## src/rtl/uart_tx_fifo.sv

```systemverilog
// rtl/uart_tx_fifo.sv - byte FIFO feeding an 8N1/8N2 UART transmitter on TXpin.
// Define UART_TX_PARITY_EN to insert an even-parity bit (8E1/8E2 frames).
module uart_tx_fifo #(
    parameter int CLKS_PER_BIT = 36,
    parameter int FIFO_DEPTH   = 4,
    parameter int STOP_BITS    = 1
) (
    input  logic       clk,
    input  logic       reset,
    input  logic       wr,
    input  logic [7:0] din,
    output logic       full,
    output logic       empty,
    output logic       busy,
    output logic       ovf,
    output logic       TXpin
);

    localparam int PW = $clog2(FIFO_DEPTH);
    localparam int CW = PW + 1;
    localparam int TW = $clog2(CLKS_PER_BIT);
    localparam logic [TW-1:0] T_LAST    = TW'(CLKS_PER_BIT - 1);
    localparam logic [2:0]    STOP_LAST = 3'(STOP_BITS - 1);
    localparam logic [CW-1:0] DEPTH_C   = CW'(FIFO_DEPTH);

    typedef enum logic [2:0] {
        S_IDLE   = 3'd0,
        S_START  = 3'd1,
        S_DATA   = 3'd2,
`ifdef UART_TX_PARITY_EN
        S_PARITY = 3'd3,
`endif
        S_STOP   = 3'd4
    } state_t;

    logic [7:0]    fifo_mem [FIFO_DEPTH];
    logic [PW-1:0] head_q, head_d, tail_q, tail_d;
    logic [CW-1:0] count_q, count_d;
    logic          full_q, full_d, empty_q, empty_d, ovf_q, ovf_d;

    state_t        state_q, state_d;
    logic [TW-1:0] timer_q, timer_d;
    logic [2:0]    bit_idx_q, bit_idx_d;
    logic [7:0]    shift_q, shift_d;
    logic          tx_q, tx_d, busy_q, busy_d;
`ifdef UART_TX_PARITY_EN
    logic          parity_q, parity_d;
`endif

    logic pop;
    logic wr_accept;
    logic bit_done;

    always_comb begin
        state_d   = state_q;
        timer_d   = timer_q;
        bit_idx_d = bit_idx_q;
        shift_d   = shift_q;
        tx_d      = tx_q;
        pop       = 1'b0;
`ifdef UART_TX_PARITY_EN
        parity_d  = parity_q;
`endif
        bit_done  = (timer_q == T_LAST);
        if (state_q != S_IDLE) begin
            timer_d = bit_done ? '0 : timer_q + TW'(1);
        end

        case (state_q)
            S_IDLE: begin
                if (count_q != '0) begin
                    pop     = 1'b1;
                    state_d = S_START;
                    tx_d    = 1'b0;
                    timer_d = '0;
                    shift_d = fifo_mem[head_q];
`ifdef UART_TX_PARITY_EN
                    parity_d = ^fifo_mem[head_q];
`endif
                end
            end
            S_START: begin
                if (bit_done) begin
                    state_d   = S_DATA;
                    tx_d      = shift_q[0];
                    bit_idx_d = '0;
                end
            end
            S_DATA: begin
                if (bit_done) begin
                    if (bit_idx_q == 3'd7) begin
`ifdef UART_TX_PARITY_EN
                        state_d = S_PARITY;
                        tx_d    = parity_q;
`else
                        state_d   = S_STOP;
                        tx_d      = 1'b1;
                        bit_idx_d = '0;
`endif
                    end else begin
                        shift_d   = {1'b0, shift_q[7:1]};
                        tx_d      = shift_q[1];
                        bit_idx_d = bit_idx_q + 3'd1;
                    end
                end
            end
`ifdef UART_TX_PARITY_EN
            S_PARITY: begin
                if (bit_done) begin
                    state_d   = S_STOP;
                    tx_d      = 1'b1;
                    bit_idx_d = '0;
                end
            end
`endif
            S_STOP: begin
                // bit_idx counts stop bits here so 2-stop frames reuse the bit timer
                if (bit_done) begin
                    if (bit_idx_q == STOP_LAST) begin
                        if (count_q != '0) begin
                            pop     = 1'b1;
                            state_d = S_START;
                            tx_d    = 1'b0;
                            shift_d = fifo_mem[head_q];
`ifdef UART_TX_PARITY_EN
                            parity_d = ^fifo_mem[head_q];
`endif
                        end else begin
                            state_d = S_IDLE;
                            tx_d    = 1'b1;
                        end
                    end else begin
                        bit_idx_d = bit_idx_q + 3'd1;
                    end
                end
            end
            default: begin
                state_d = S_IDLE;
                tx_d    = 1'b1;
                timer_d = '0;
            end
        endcase

        busy_d = (state_d != S_IDLE);
    end

    // A same-edge pop frees a slot, so a write into a full FIFO still lands.
    always_comb begin
        wr_accept = wr && (!full_q || pop);
        ovf_d     = ovf_q | (wr && !wr_accept);
        head_d    = pop ? head_q + PW'(1) : head_q;
        tail_d    = wr_accept ? tail_q + PW'(1) : tail_q;
        case ({wr_accept, pop})
            2'b10:   count_d = count_q + CW'(1);
            2'b01:   count_d = count_q - CW'(1);
            default: count_d = count_q;
        endcase
        full_d  = (count_d == DEPTH_C);
        empty_d = (count_d == '0);
    end

    always_ff @(posedge clk) begin
        if (wr_accept) begin
            fifo_mem[tail_q] <= din;
        end
    end

    always_ff @(posedge clk or posedge reset) begin
        if (reset) begin
            head_q    <= '0;
            tail_q    <= '0;
            count_q   <= '0;
            full_q    <= 1'b0;
            empty_q   <= 1'b1;
            ovf_q     <= 1'b0;
            state_q   <= S_IDLE;
            timer_q   <= '0;
            bit_idx_q <= '0;
            shift_q   <= '0;
            tx_q      <= 1'b1;
            busy_q    <= 1'b0;
`ifdef UART_TX_PARITY_EN
            parity_q  <= 1'b0;
`endif
        end else begin
            head_q    <= head_d;
            tail_q    <= tail_d;
            count_q   <= count_d;
            full_q    <= full_d;
            empty_q   <= empty_d;
            ovf_q     <= ovf_d;
            state_q   <= state_d;
            timer_q   <= timer_d;
            bit_idx_q <= bit_idx_d;
            shift_q   <= shift_d;
            tx_q      <= tx_d;
            busy_q    <= busy_d;
`ifdef UART_TX_PARITY_EN
            parity_q  <= parity_d;
`endif
        end
    end

    assign full  = full_q;
    assign empty = empty_q;
    assign busy  = busy_q;
    assign ovf   = ovf_q;
    assign TXpin = tx_q;

endmodule
```

## config.mk

```make
export PLATFORM = asap7
export DESIGN_NAME = uart_tx_fifo
export DESIGN_NICKNAME = d
export VERILOG_FILES = /design/src/rtl/uart_tx_fifo.sv
export SDC_FILE = /design/constraint.sdc
export NUM_CORES = 1
export LEC_CHECK = 0
export BUFFER_PORTS_ARGS = -buffer_cell BUFx4_ASAP7_75t_R
export CAP_MARGIN = 20
export CORE_ASPECT_RATIO = 2
export CORE_MARGIN = 1
export CORE_UTILIZATION = 61
export CORNER = WC
export DETAILED_ROUTE_END_ITERATION = 8
export HOLD_SLACK_MARGIN = 2.0
export PLACE_DENSITY = 0.81
export REMOVE_ABC_BUFFERS = 1
export SLEW_MARGIN = 10
export SYNTH_ARGS = -nofsm -noshare
export SYNTH_HDL_FRONTEND = slang
export SYNTH_SLANG_ARGS = --single-unit
```

## constraint.sdc

```tcl
# times in ps, capacitances in fF
create_clock -name clk -period 740 [get_ports clk]
set_clock_uncertainty 5 [all_clocks]
set_input_delay 37 -clock clk [delete_from_list [all_inputs] [get_ports clk]]
set_output_delay 37 -clock clk [all_outputs]
set_load 2 [all_outputs]
```

; Word level (Yosys, flattened, before mapping)
; Memory sizes are Yosys's and may differ from the RTL's.
; Cells that the tools add are included.
; W data, S select, Z words.
[totals]
in_bits = 11
regBits = 32
ram_bits = 32
romBits = 0
latch_bits = 0
mem_count = 1
output_inout_bits = 5
word_cells = 91
[classes]
n_div = 0
n_eq_ne = 15
n_shift = 0
n_bitwise = 1
mux = 39
order_cmp = 0
multipliers = 0
n_reduce_logical = 17
add_sub_neg = 6
[mem_list]
columns = name, depth, word_bits, rd, rd_ports_with_merged_regs, write_ports, line_no
row1 = fifo_mem, 4, 8, 1, 0, 1, 36  ; logic [7:0] fifo_mem [FIFO_DEPTH];
[op_table]
columns = operator, count
row1 = $mux W8, 5
row2 = $mux W3, 11
row3 = $pmux W8 S3, 1
row4 = $mux W6, 3
row5 = $reduce_and A5 Y1, 3
row6 = $reduce_bool A3 Y1, 5
row7 = $ne A2 B2 Y1 const B, 7
row8 = $mux W1, 13
row9 = $pmux W3 S4, 1
row10 = $pmux W6 S2, 1
row11 = $eq A3 B3 Y1 const B, 3
row12 = $logic_not A3 Y1, 3
row13 = $pmux W3 S3, 1
row14 = $add A3 B1 Y3 const B, 2
row15 = $add A6 B1 Y6 const B, 1
row16 = $eq A6 B6 Y1 const B, 1
row17 = $pmux W3 S2, 1
row18 = $add A2 B1 Y2 const B, 2
row19 = $pmux W1 S4, 1
row20 = $eq A3 B1 Y1 const B, 1
row21 = $eq A3 B2 Y1 const B, 1
row22 = $reduce_or A3 Y1, 1
row23 = $sub A3 B1 Y3 const B, 1
row24 = $eq A2 B1 Y1 const B, 1
row25 = other kinds (6), 8

; Longest topological paths before layout
; Gate-level depths: netlist (run 1).
[logic_depth]
ltp_word = 10
mapped_depth = 11
mapped_depth_nobuf = 9

; Least setup slack after synthesis (run 1)
; No wires, ideal clock.
[synth_path]
path_type = flip-flop to flip-flop
start = register timer_q[0]
end = register empty_q (netlist: empty)
stages_incl_launch_ff = 11
path_slack_ps = 131.7
n_path_buf = 1
required_time_ps = 701.7
synth_period_minus_slack_ps = 608.3
arrival_time_ps = 570.1
setup_ps = 33.3
cell_sequence = DFFASRHQNx1 > OR2x2 > OR4x2 > OA21x2 > OR2x2 > FAx1 > AND3x1 > OA21x2 > OR3x1 > OA211x2 > BUFx2
[synth_via]
elab_chain_cells = 8
elab_cells_between_ends = 9
cone_classes = eq/ne (3) / mux (3) / reduce/logical (3)
[synth_lines]
columns = item, line_no
row1 = start: declaration, 42  ; logic [TW-1:0] timer_q, timer_d;
row2 = start signal: assignment, 193  ; timer_q <= timer_d;
row3 = $eq A6 B6 Y1 *, 64  ; bit_done = (timer_q == T_LAST);
row4 = $mux W1 *, 118  ; if (bit_done) begin
row5 = $pmux W1 S2 *, 69  ; case (state_q)
row6 = $logic_or A1 B1 Y1, 149  ; wr_accept = wr && (!full_q || pop);
row7 = $logic_and A1 B1 Y1, 149
row8 = $eq A2 B1 Y1 / $eq A2 B2 Y1 (equally long branches), 153  ; case ({wr_accept, pop})
row9 = $pmux W3 S2 *, 153
row10 = $logic_not A3 Y1 *, 159  ; empty_d = (count_d == '0);
row11 = net empty_d, 39  ; logic full_q, full_d, empty_q, empty_d, ovf_q, ovf_d;
row12 = end signal: assignment, 190  ; empty_q <= empty_d;
row13 = end: declaration, 39
; Mark *: on every way through the listed nets, which the timed path passes. The rest lies on a longest branch.
; A chain may end at the register's enable or synchronous reset.

; Worst setup path after layout (run 1)
[layout_path]
start = register state_q[0]
end = register empty_q (netlist: empty)
[layout_via]
elab_chain_cells = 7
elab_cells_between_ends = 9
cone_classes = eq/ne (3) / mux (2) / reduce/logical (4)
[layout_lines]
columns = item, line_no
row1 = start: declaration, 41  ; state_t state_q, state_d;
row2 = start signal: assignment, 192  ; state_q <= state_d;
row3 = $eq A3 B3 Y1 / $logic_not A3 Y1 (equally long branches), 69
row4 = $pmux W1 S2 *, 69
row5 = $logic_or A1 B1 Y1, 149
row6 = $logic_and A1 B1 Y1, 149
row7 = $eq A2 B1 Y1 / $eq A2 B2 Y1 (equally long branches), 153
row8 = $pmux W3 S2 *, 153
row9 = $logic_not A3 Y1 *, 159
; Every way passes the cells marked *; elsewhere a longest branch is shown, timed or not.

==> results.json, run 1 <==
{
  "grt_usage": 0.0871,
  "gp_congestion": 0.543,
  "portBuffers": 15,
  "drv_slew": 0,
  "cp-start-kind": "register",
  "synth_cell_type_count": 36,
  "comb_power_share": 0.331,
  "clockRootBuffer": "BUFx4",
  "hold_end": "fifo_mem[0][0]",
  "setup_viol": 0,
  "seqPwrFrac": 0.473,
  "slew_headroom": 0.264,
  "synth_fa_ha_area_frac": 0.00411,
  "fillers": 426,
  "switching_share": 0.314,
  "clkPwrFrac": 0.197,
  "rr_worst_depth": 9,
  "drt_wl_total_um": 788,
  "ctsHoldBuffers": 11,
  "first_pass_iters": 3,
  "hold_depth": 3,
  "ys.flop_type": "DFFHQNx1",
  "end_kind": "register",
  "grt_overflow": 0,
  "ys_warn_count": 1,
  "synth_top_area_cell": "DFFASRHQNx1",
  "ys_seq_elements": 64,
  "regToRegSetupSlack_ps": 111,
  "path_cells": "INVx1 -> OR4x2 -> OA21x2 -> OR2x2 -> FAx1 -> AND3x1 -> OA21x2 -> OR3x1 -> OA211x2",
  "r2r_end": "empty",
  "fp.coreArea_um2": 78.5,
  "via_count": 3140,
  "ant_nets": 0,
  "rsz0062_at_grt": "false",
  "synth_compound_area_frac": 0.223,
  "initialDrtViolationCount": 34,
  "drive_gt1_frac": 0.333,
  "avgSynthCellArea_um2": 0.141,
  "dieArea_um2": 124,
  "clk_latency_ps": 90,
  "p_leak_nw": 616,
  "synthSimpleGateAreaFrac": 0.237,
  "min_period_over_period": 0.850,
  "grt_pass1_vias": 3111,
  "cts_setup_buffers": 0,
  "wl_per_cell_um": 1.58,
  "cts_sinks": 64,
  "worst_pin_slew_ps": 235,
  "viasPerCell": 6.31,
  "power.density_nw_per_um2": 5240,
  "finalHoldViolations": 0,
  "worst_slack_ps": 111,
  "synthXorXnorAreaFrac": 0.0259,
  "worst_path_most_repeated_cell": "OA21x2",
  "worst-setup-path-type": "reg2reg",
  "grt_pass1_wl_mm": 1.35,
  "io_pins": 16,
  "synth_comb_area_leader": "simple AND/OR/NAND/NOR gates",
  "cts_tree": "built",
  "drc": 0,
  "yosys.area.top_type_share": 0.244,
  "internal_power_mw": 0.197,
  "async_flop_share": 0.500,
  "r2r_start": "state_q[0]",
  "drv_cap": 0,
  "critPathArrivalTime_ps": 684,
  "grt_max_degree": 18,
  "hold_class": "in2reg",
  "htree_levels": 3,
  "initial_core_util": 0.632,
  "holdCritStartpoint": "din[0]",
  "p_total_mw": 0.289,
  "ys_seq_area_frac": 0.432,
  "period_needed_ps": 629,
  "die_w_um": 8.38,
  "crit_slowest_cell": "DFFASRHQNx1",
  "max-vdd-ir-drop_mv": 1.41,
  "die_h_um": 14.8,
  "synth.most_common_cell": "AO21x1",
  "p_sw_mw": 0.0906,
  "status": "finished, final reports clean",
  "worstPathRequired_ps": 795,
  "clkTransAtPathRegs_ps": 32,
  "syn_to_final_growth_pct": 11.1,
  "max_stage_delay_ps": 137,
  "finalSetupTns_ps": 0,
  "cp_max_fo": 10,
  "cts_inserted_buffers": 9,
  "finalNetCount": 413,
  "synth_area_um2": 49.6,
  "fmax_ghz": 1.59,
  "synth_cells": 352,
  "dpl.hpwl_um": 596,
  "num_rows": 46,
  "antennaDiodeCount": 0,
  "cts_resized": 0,
  "place_ws_ps": 118,
  "synth_area_leaders": "DFFASRHQNx1, DFFHQNx1, AO21x1",
  "clock_path_buffers": 2,
  "synth_common_cells": "AO21x1, DFFASRHQNx1, DFFHQNx1, NAND2x1, OA21x2"
}
registers in the layout, indices dropped and copies added (netlist names), 2 cells and up:
name / flops
bit_idx_q: 3
timer_q: 6
tail_q: 2
count_q: 3
head_q: 2
state_q: 3
shift_q: 8
fifo_mem: 32
critical path: cells and delay by family (launching register included):
| family | cells | cell delay (ps) |
|---|---|---|
| buffers and inverters | 1 | 41 |
| adder cells (fa/ha/maj) | 1 | 47 |
| AO/OA/AOI/OAI | 3 | 143 |
| AND/OR/NAND/NOR | 4 | 225 |
| flip-flops | 1 | 137 |
worst max-delay path by stage:
stage                           from  slack, ps  endpoint  cells after the start
final                     state_q[0]        111     empty                      9
after global routing      state_q[0]         95     empty                      9
after CTS                 state_q[0]        113     empty                      9
after detailed placement  state_q[0]        118     empty                      9
after global placement    state_q[0]        132     empty                      9
after floorplan           state_q[0]        150     empty                      9
power groups by stage:
stage                     Clock, mW  Sequential, mW  Combinational, mW
after floorplan                   0           0.136             0.0838
final                        0.0568           0.136             0.0955
after detailed placement          0           0.139             0.0942
after CTS                    0.0574           0.136             0.0957
after global placement            0           0.138             0.0931
after global routing         0.0597           0.138              0.100
per-stage QoR:
stage | utilization | cells | instance area, µm² | hold WS [ps]
floorplan | - | 362 | 48.3 | 40.5
global placement | 0.671 | 471 | 52.6 | 69.7
detailed placement | 0.671 | 471 | 52.6 | 71.4
CTS | 0.703 | 498 | 55.1 | 12.0
global route | 0.703 | 498 | 55.1 | 9.38
finish | 0.703 | 498 | 55.1 | 13.9
cell families after synthesis:
logic type,count (synthesis)
AND/OR/NAND/NOR,125
AO/OA/AOI/OAI,108
flip-flops,64
buffers and inverters,45
XOR/XNOR,8
adder cells (fa/ha/maj),1
other,1
cell usage in the layout (no fill, tap or decap), types with 2 or more instances in the layout:
cell type,count
AND2x2,20
AND3x1,14
AND4x1,2
AND5x1,3
AO21x1,42
AOI21x1,8
BUFx2,14
BUFx4,24
BUFx4f,3
DFFASRHQNx1,32
DFFHQNx1,32
INVx1,22
INVx2,2
INVx3,2
NAND2x1,32
NAND3x1,5
NOR2x1,18
NOR3x1,3
OA211x2,14
OA21x2,30
OAI21x1,9
OR2x2,14
OR3x1,8
OR4x1,3
OR4x2,2
TIEHIx1,32
XNOR2x2,4
XOR2x2,4
cell type report:
cell class	count	area [µm²]	share of cell area
clock buffers	14	1.55	0.0280
tie cells	32	1.40	0.0254
well taps	92	2.68	0.0487
repair buffers	28	2.48	0.0450
multi-input cells	242	24.3	0.441
flip-flops and latches	64	21.5	0.389
inverters	24	1.08	0.0196
clock inverters	2	0.146	0.00264
layer usage:
| metal | track usage | routed length [µm] | part of all wire |
|---|---|---|---|
| M2 | 0.152 | 256 | 0.32 |
| M3 | 0.212 | 476 | 0.60 |
| M4 | 0.0227 | 34 | 0.043 |
| M5 | 0.0308 | 22 | 0.028 |
| M6 | 0 | 0 | 0 |
| M7 | 0 | 0 | 0 |
Note: power is estimated with default switching activity, not from simulation.
==> run 2: changes to the inputs <==
--- a/config.mk
+++ b/config.mk
@@ -9,11 +9,10 @@
 export CAP_MARGIN = 20
 export CORE_ASPECT_RATIO = 2
 export CORE_MARGIN = 1
-export CORE_UTILIZATION = 61
+export CORE_UTILIZATION = 25
 export CORNER = WC
 export DETAILED_ROUTE_END_ITERATION = 8
 export HOLD_SLACK_MARGIN = 2.0
-export PLACE_DENSITY = 0.81
 export REMOVE_ABC_BUFFERS = 1
 export SLEW_MARGIN = 10
 export SYNTH_ARGS = -nofsm -noshare
==> results.json, run 2 (synthesized netlist as in run 1, its figures left out) <==
{
  "grt_pass1_vias": 3012,
  "max-vdd-ir-drop_mv": 1.32,
  "p_sw_mw": 0.0913,
  "grt_pass1_wl_mm": 1.42,
  "rsz0062_at_grt": "false",
  "clk_latency_ps": 90,
  "final_common_cell": "AO21x1",
  "utilization": 0.288,
  "min_period_over_period": 0.858,
  "clock_path_buffers": 2,
  "grt_overflow": 0,
  "hold_class": "in2async",
  "status": "finished, final reports clean",
  "wl_per_cell_um": 1.56,
  "r2r_end": "empty",
  "finalHoldViolations": 0,
  "end_kind": "register",
  "viasPerCell": 5.74,
  "cts_tree": "built",
  "drt_wl_total_um": 857,
  "r2r_start": "state_q[0]",
  "clkTransAtPathRegs_ps": 33,
  "drv_slew": 0,
  "slew_headroom": 0.234,
  "drive_gt1_frac": 0.328,
  "finalInstanceArea_um2": 56.5,
  "num_rows": 73,
  "comb_power_share": 0.331,
  "cts_setup_buffers": 0,
  "worstPathRequired_ps": 796,
  "drc": 0,
  "top_regs": "fifo_mem (32), shift_q (8), timer_q (6)",
  "via_count": 3154,
  "clkPwrFrac": 0.197,
  "ant_nets": 0,
  "syn_to_final_growth_pct": 13.8,
  "initial_core_util": 0.253,
  "drv_cap": 0,
  "io_pins": 16,
  "first_pass_iters": 3,
  "cts_inserted_buffers": 9,
  "cp_max_fo": 10,
  "finalSetupTns_ps": 0,
  "place_ws_ps": 120,
  "rr_worst_depth": 9,
  "fp.coreArea_um2": 196,
  "dpl_cell_area_um2": 54.1,
  "worst_slack_ps": 105,
  "p_leak_nw": 614,
  "fmax_ghz": 1.58,
  "hold_ws_ps": 4.64,
  "portBuffers": 15,
  "htree_levels": 3,
  "worst-setup-path-type": "reg2reg",
  "antennaDiodeCount": 0,
  "power.density_nw_per_um2": 5100,
  "worst_pin_slew_ps": 245,
  "dpl.hpwl_um": 636,
  "seqPwrFrac": 0.472,
  "initialDrtViolationCount": 82,
  "final_cell_mix": "AO21x1, DFFASRHQNx1, TIEHIx1, NAND2x1, DFFHQNx1",
  "regToRegSetupSlack_ps": 105,
  "gp_congestion": 0.547,
  "period_needed_ps": 635,
  "cts_resized": 0,
  "grt_usage": 0.0426,
  "regMostFlops": "fifo_mem",
  "cts_sinks": 64,
  "setup_viol": 0,
  "grt_max_degree": 33,
  "die_h_um": 21.9,
  "die_w_um": 12.0,
  "ctsHoldBuffers": 9,
  "cp-start-kind": "register",
  "largest_reg_flops": 32,
  "internal_power_mw": 0.196,
  "dieArea_um2": 262,
  "clockRootBuffer": "BUFx4",
  "switching_share": 0.317,
  "critPathArrivalTime_ps": 690,
  "finalNetCount": 410
}
## run 2: worst max-delay path, cell delays in order (launching register included)
cell and delay, ps:
DFFASRHQNx1 141, INVx1 42, OR4x2 93, OA21x2 60, OR2x2 44, FAx1 49, AND3x1 50, OA21x2 36
OR3x1 38, OA211x2 45
## run 2: per-layer routing
metal / vias up / routed length (µm) / track usage
M1: 1256 / - / -
M2: 1786 / 289 / 0.0762
M3: 95 / 504 / 0.0988
M4: 17 / 33 / 0.0108
M5: 0 / 29 / 0.0188
M6: 0 / 0 / 0
M7: - / 0 / 0
## run 2: metrics by stage
step                      power (mW)  cells
after detailed placement       0.233    524
after global routing           0.299    549
after global placement         0.232    524
after floorplan                0.220    362
after CTS                      0.291    549
final                          0.288    549
## run 2: how the worst max path moves through the flow
| stage | start | to | slack (ps) | cells after the start |
|---|---|---|---|---|
| after floorplan | state_q[0] | empty | 150 | 9 |
| after global placement | state_q[0] | empty | 127 | 9 |
| after detailed placement | state_q[0] | full | 120 | 7 |
| after CTS | state_q[0] | empty | 111 | 9 |
| after global routing | state_q[0] | empty | 91 | 9 |
| final | state_q[0] | empty | 105 | 9 |
## run 2: final cells by class
cell class | count | area [µm²]
clock buffer | 12 | 1.37
clock inverter | 4 | 0.321
fill | 915 | 139
inverter | 24 | 1.08
multi-input combinational | 242 | 24.3
sequential | 64 | 21.5
tap | 146 | 4.26
tie | 32 | 1.40
timing repair buffer | 25 | 2.26
## run 2: power by group through the flow
stage	registers (mW)	clock network (mW)	logic, mW
3_3_place_gp	0.138	0	0.0934
3_5_place_dp	0.139	0	0.0947
6_report	0.136	0.0568	0.0953
2_1_floorplan	0.136	0	0.0838
4_1_cts	0.136	0.0585	0.0961
5_1_grt	0.138	0.0610	0.101
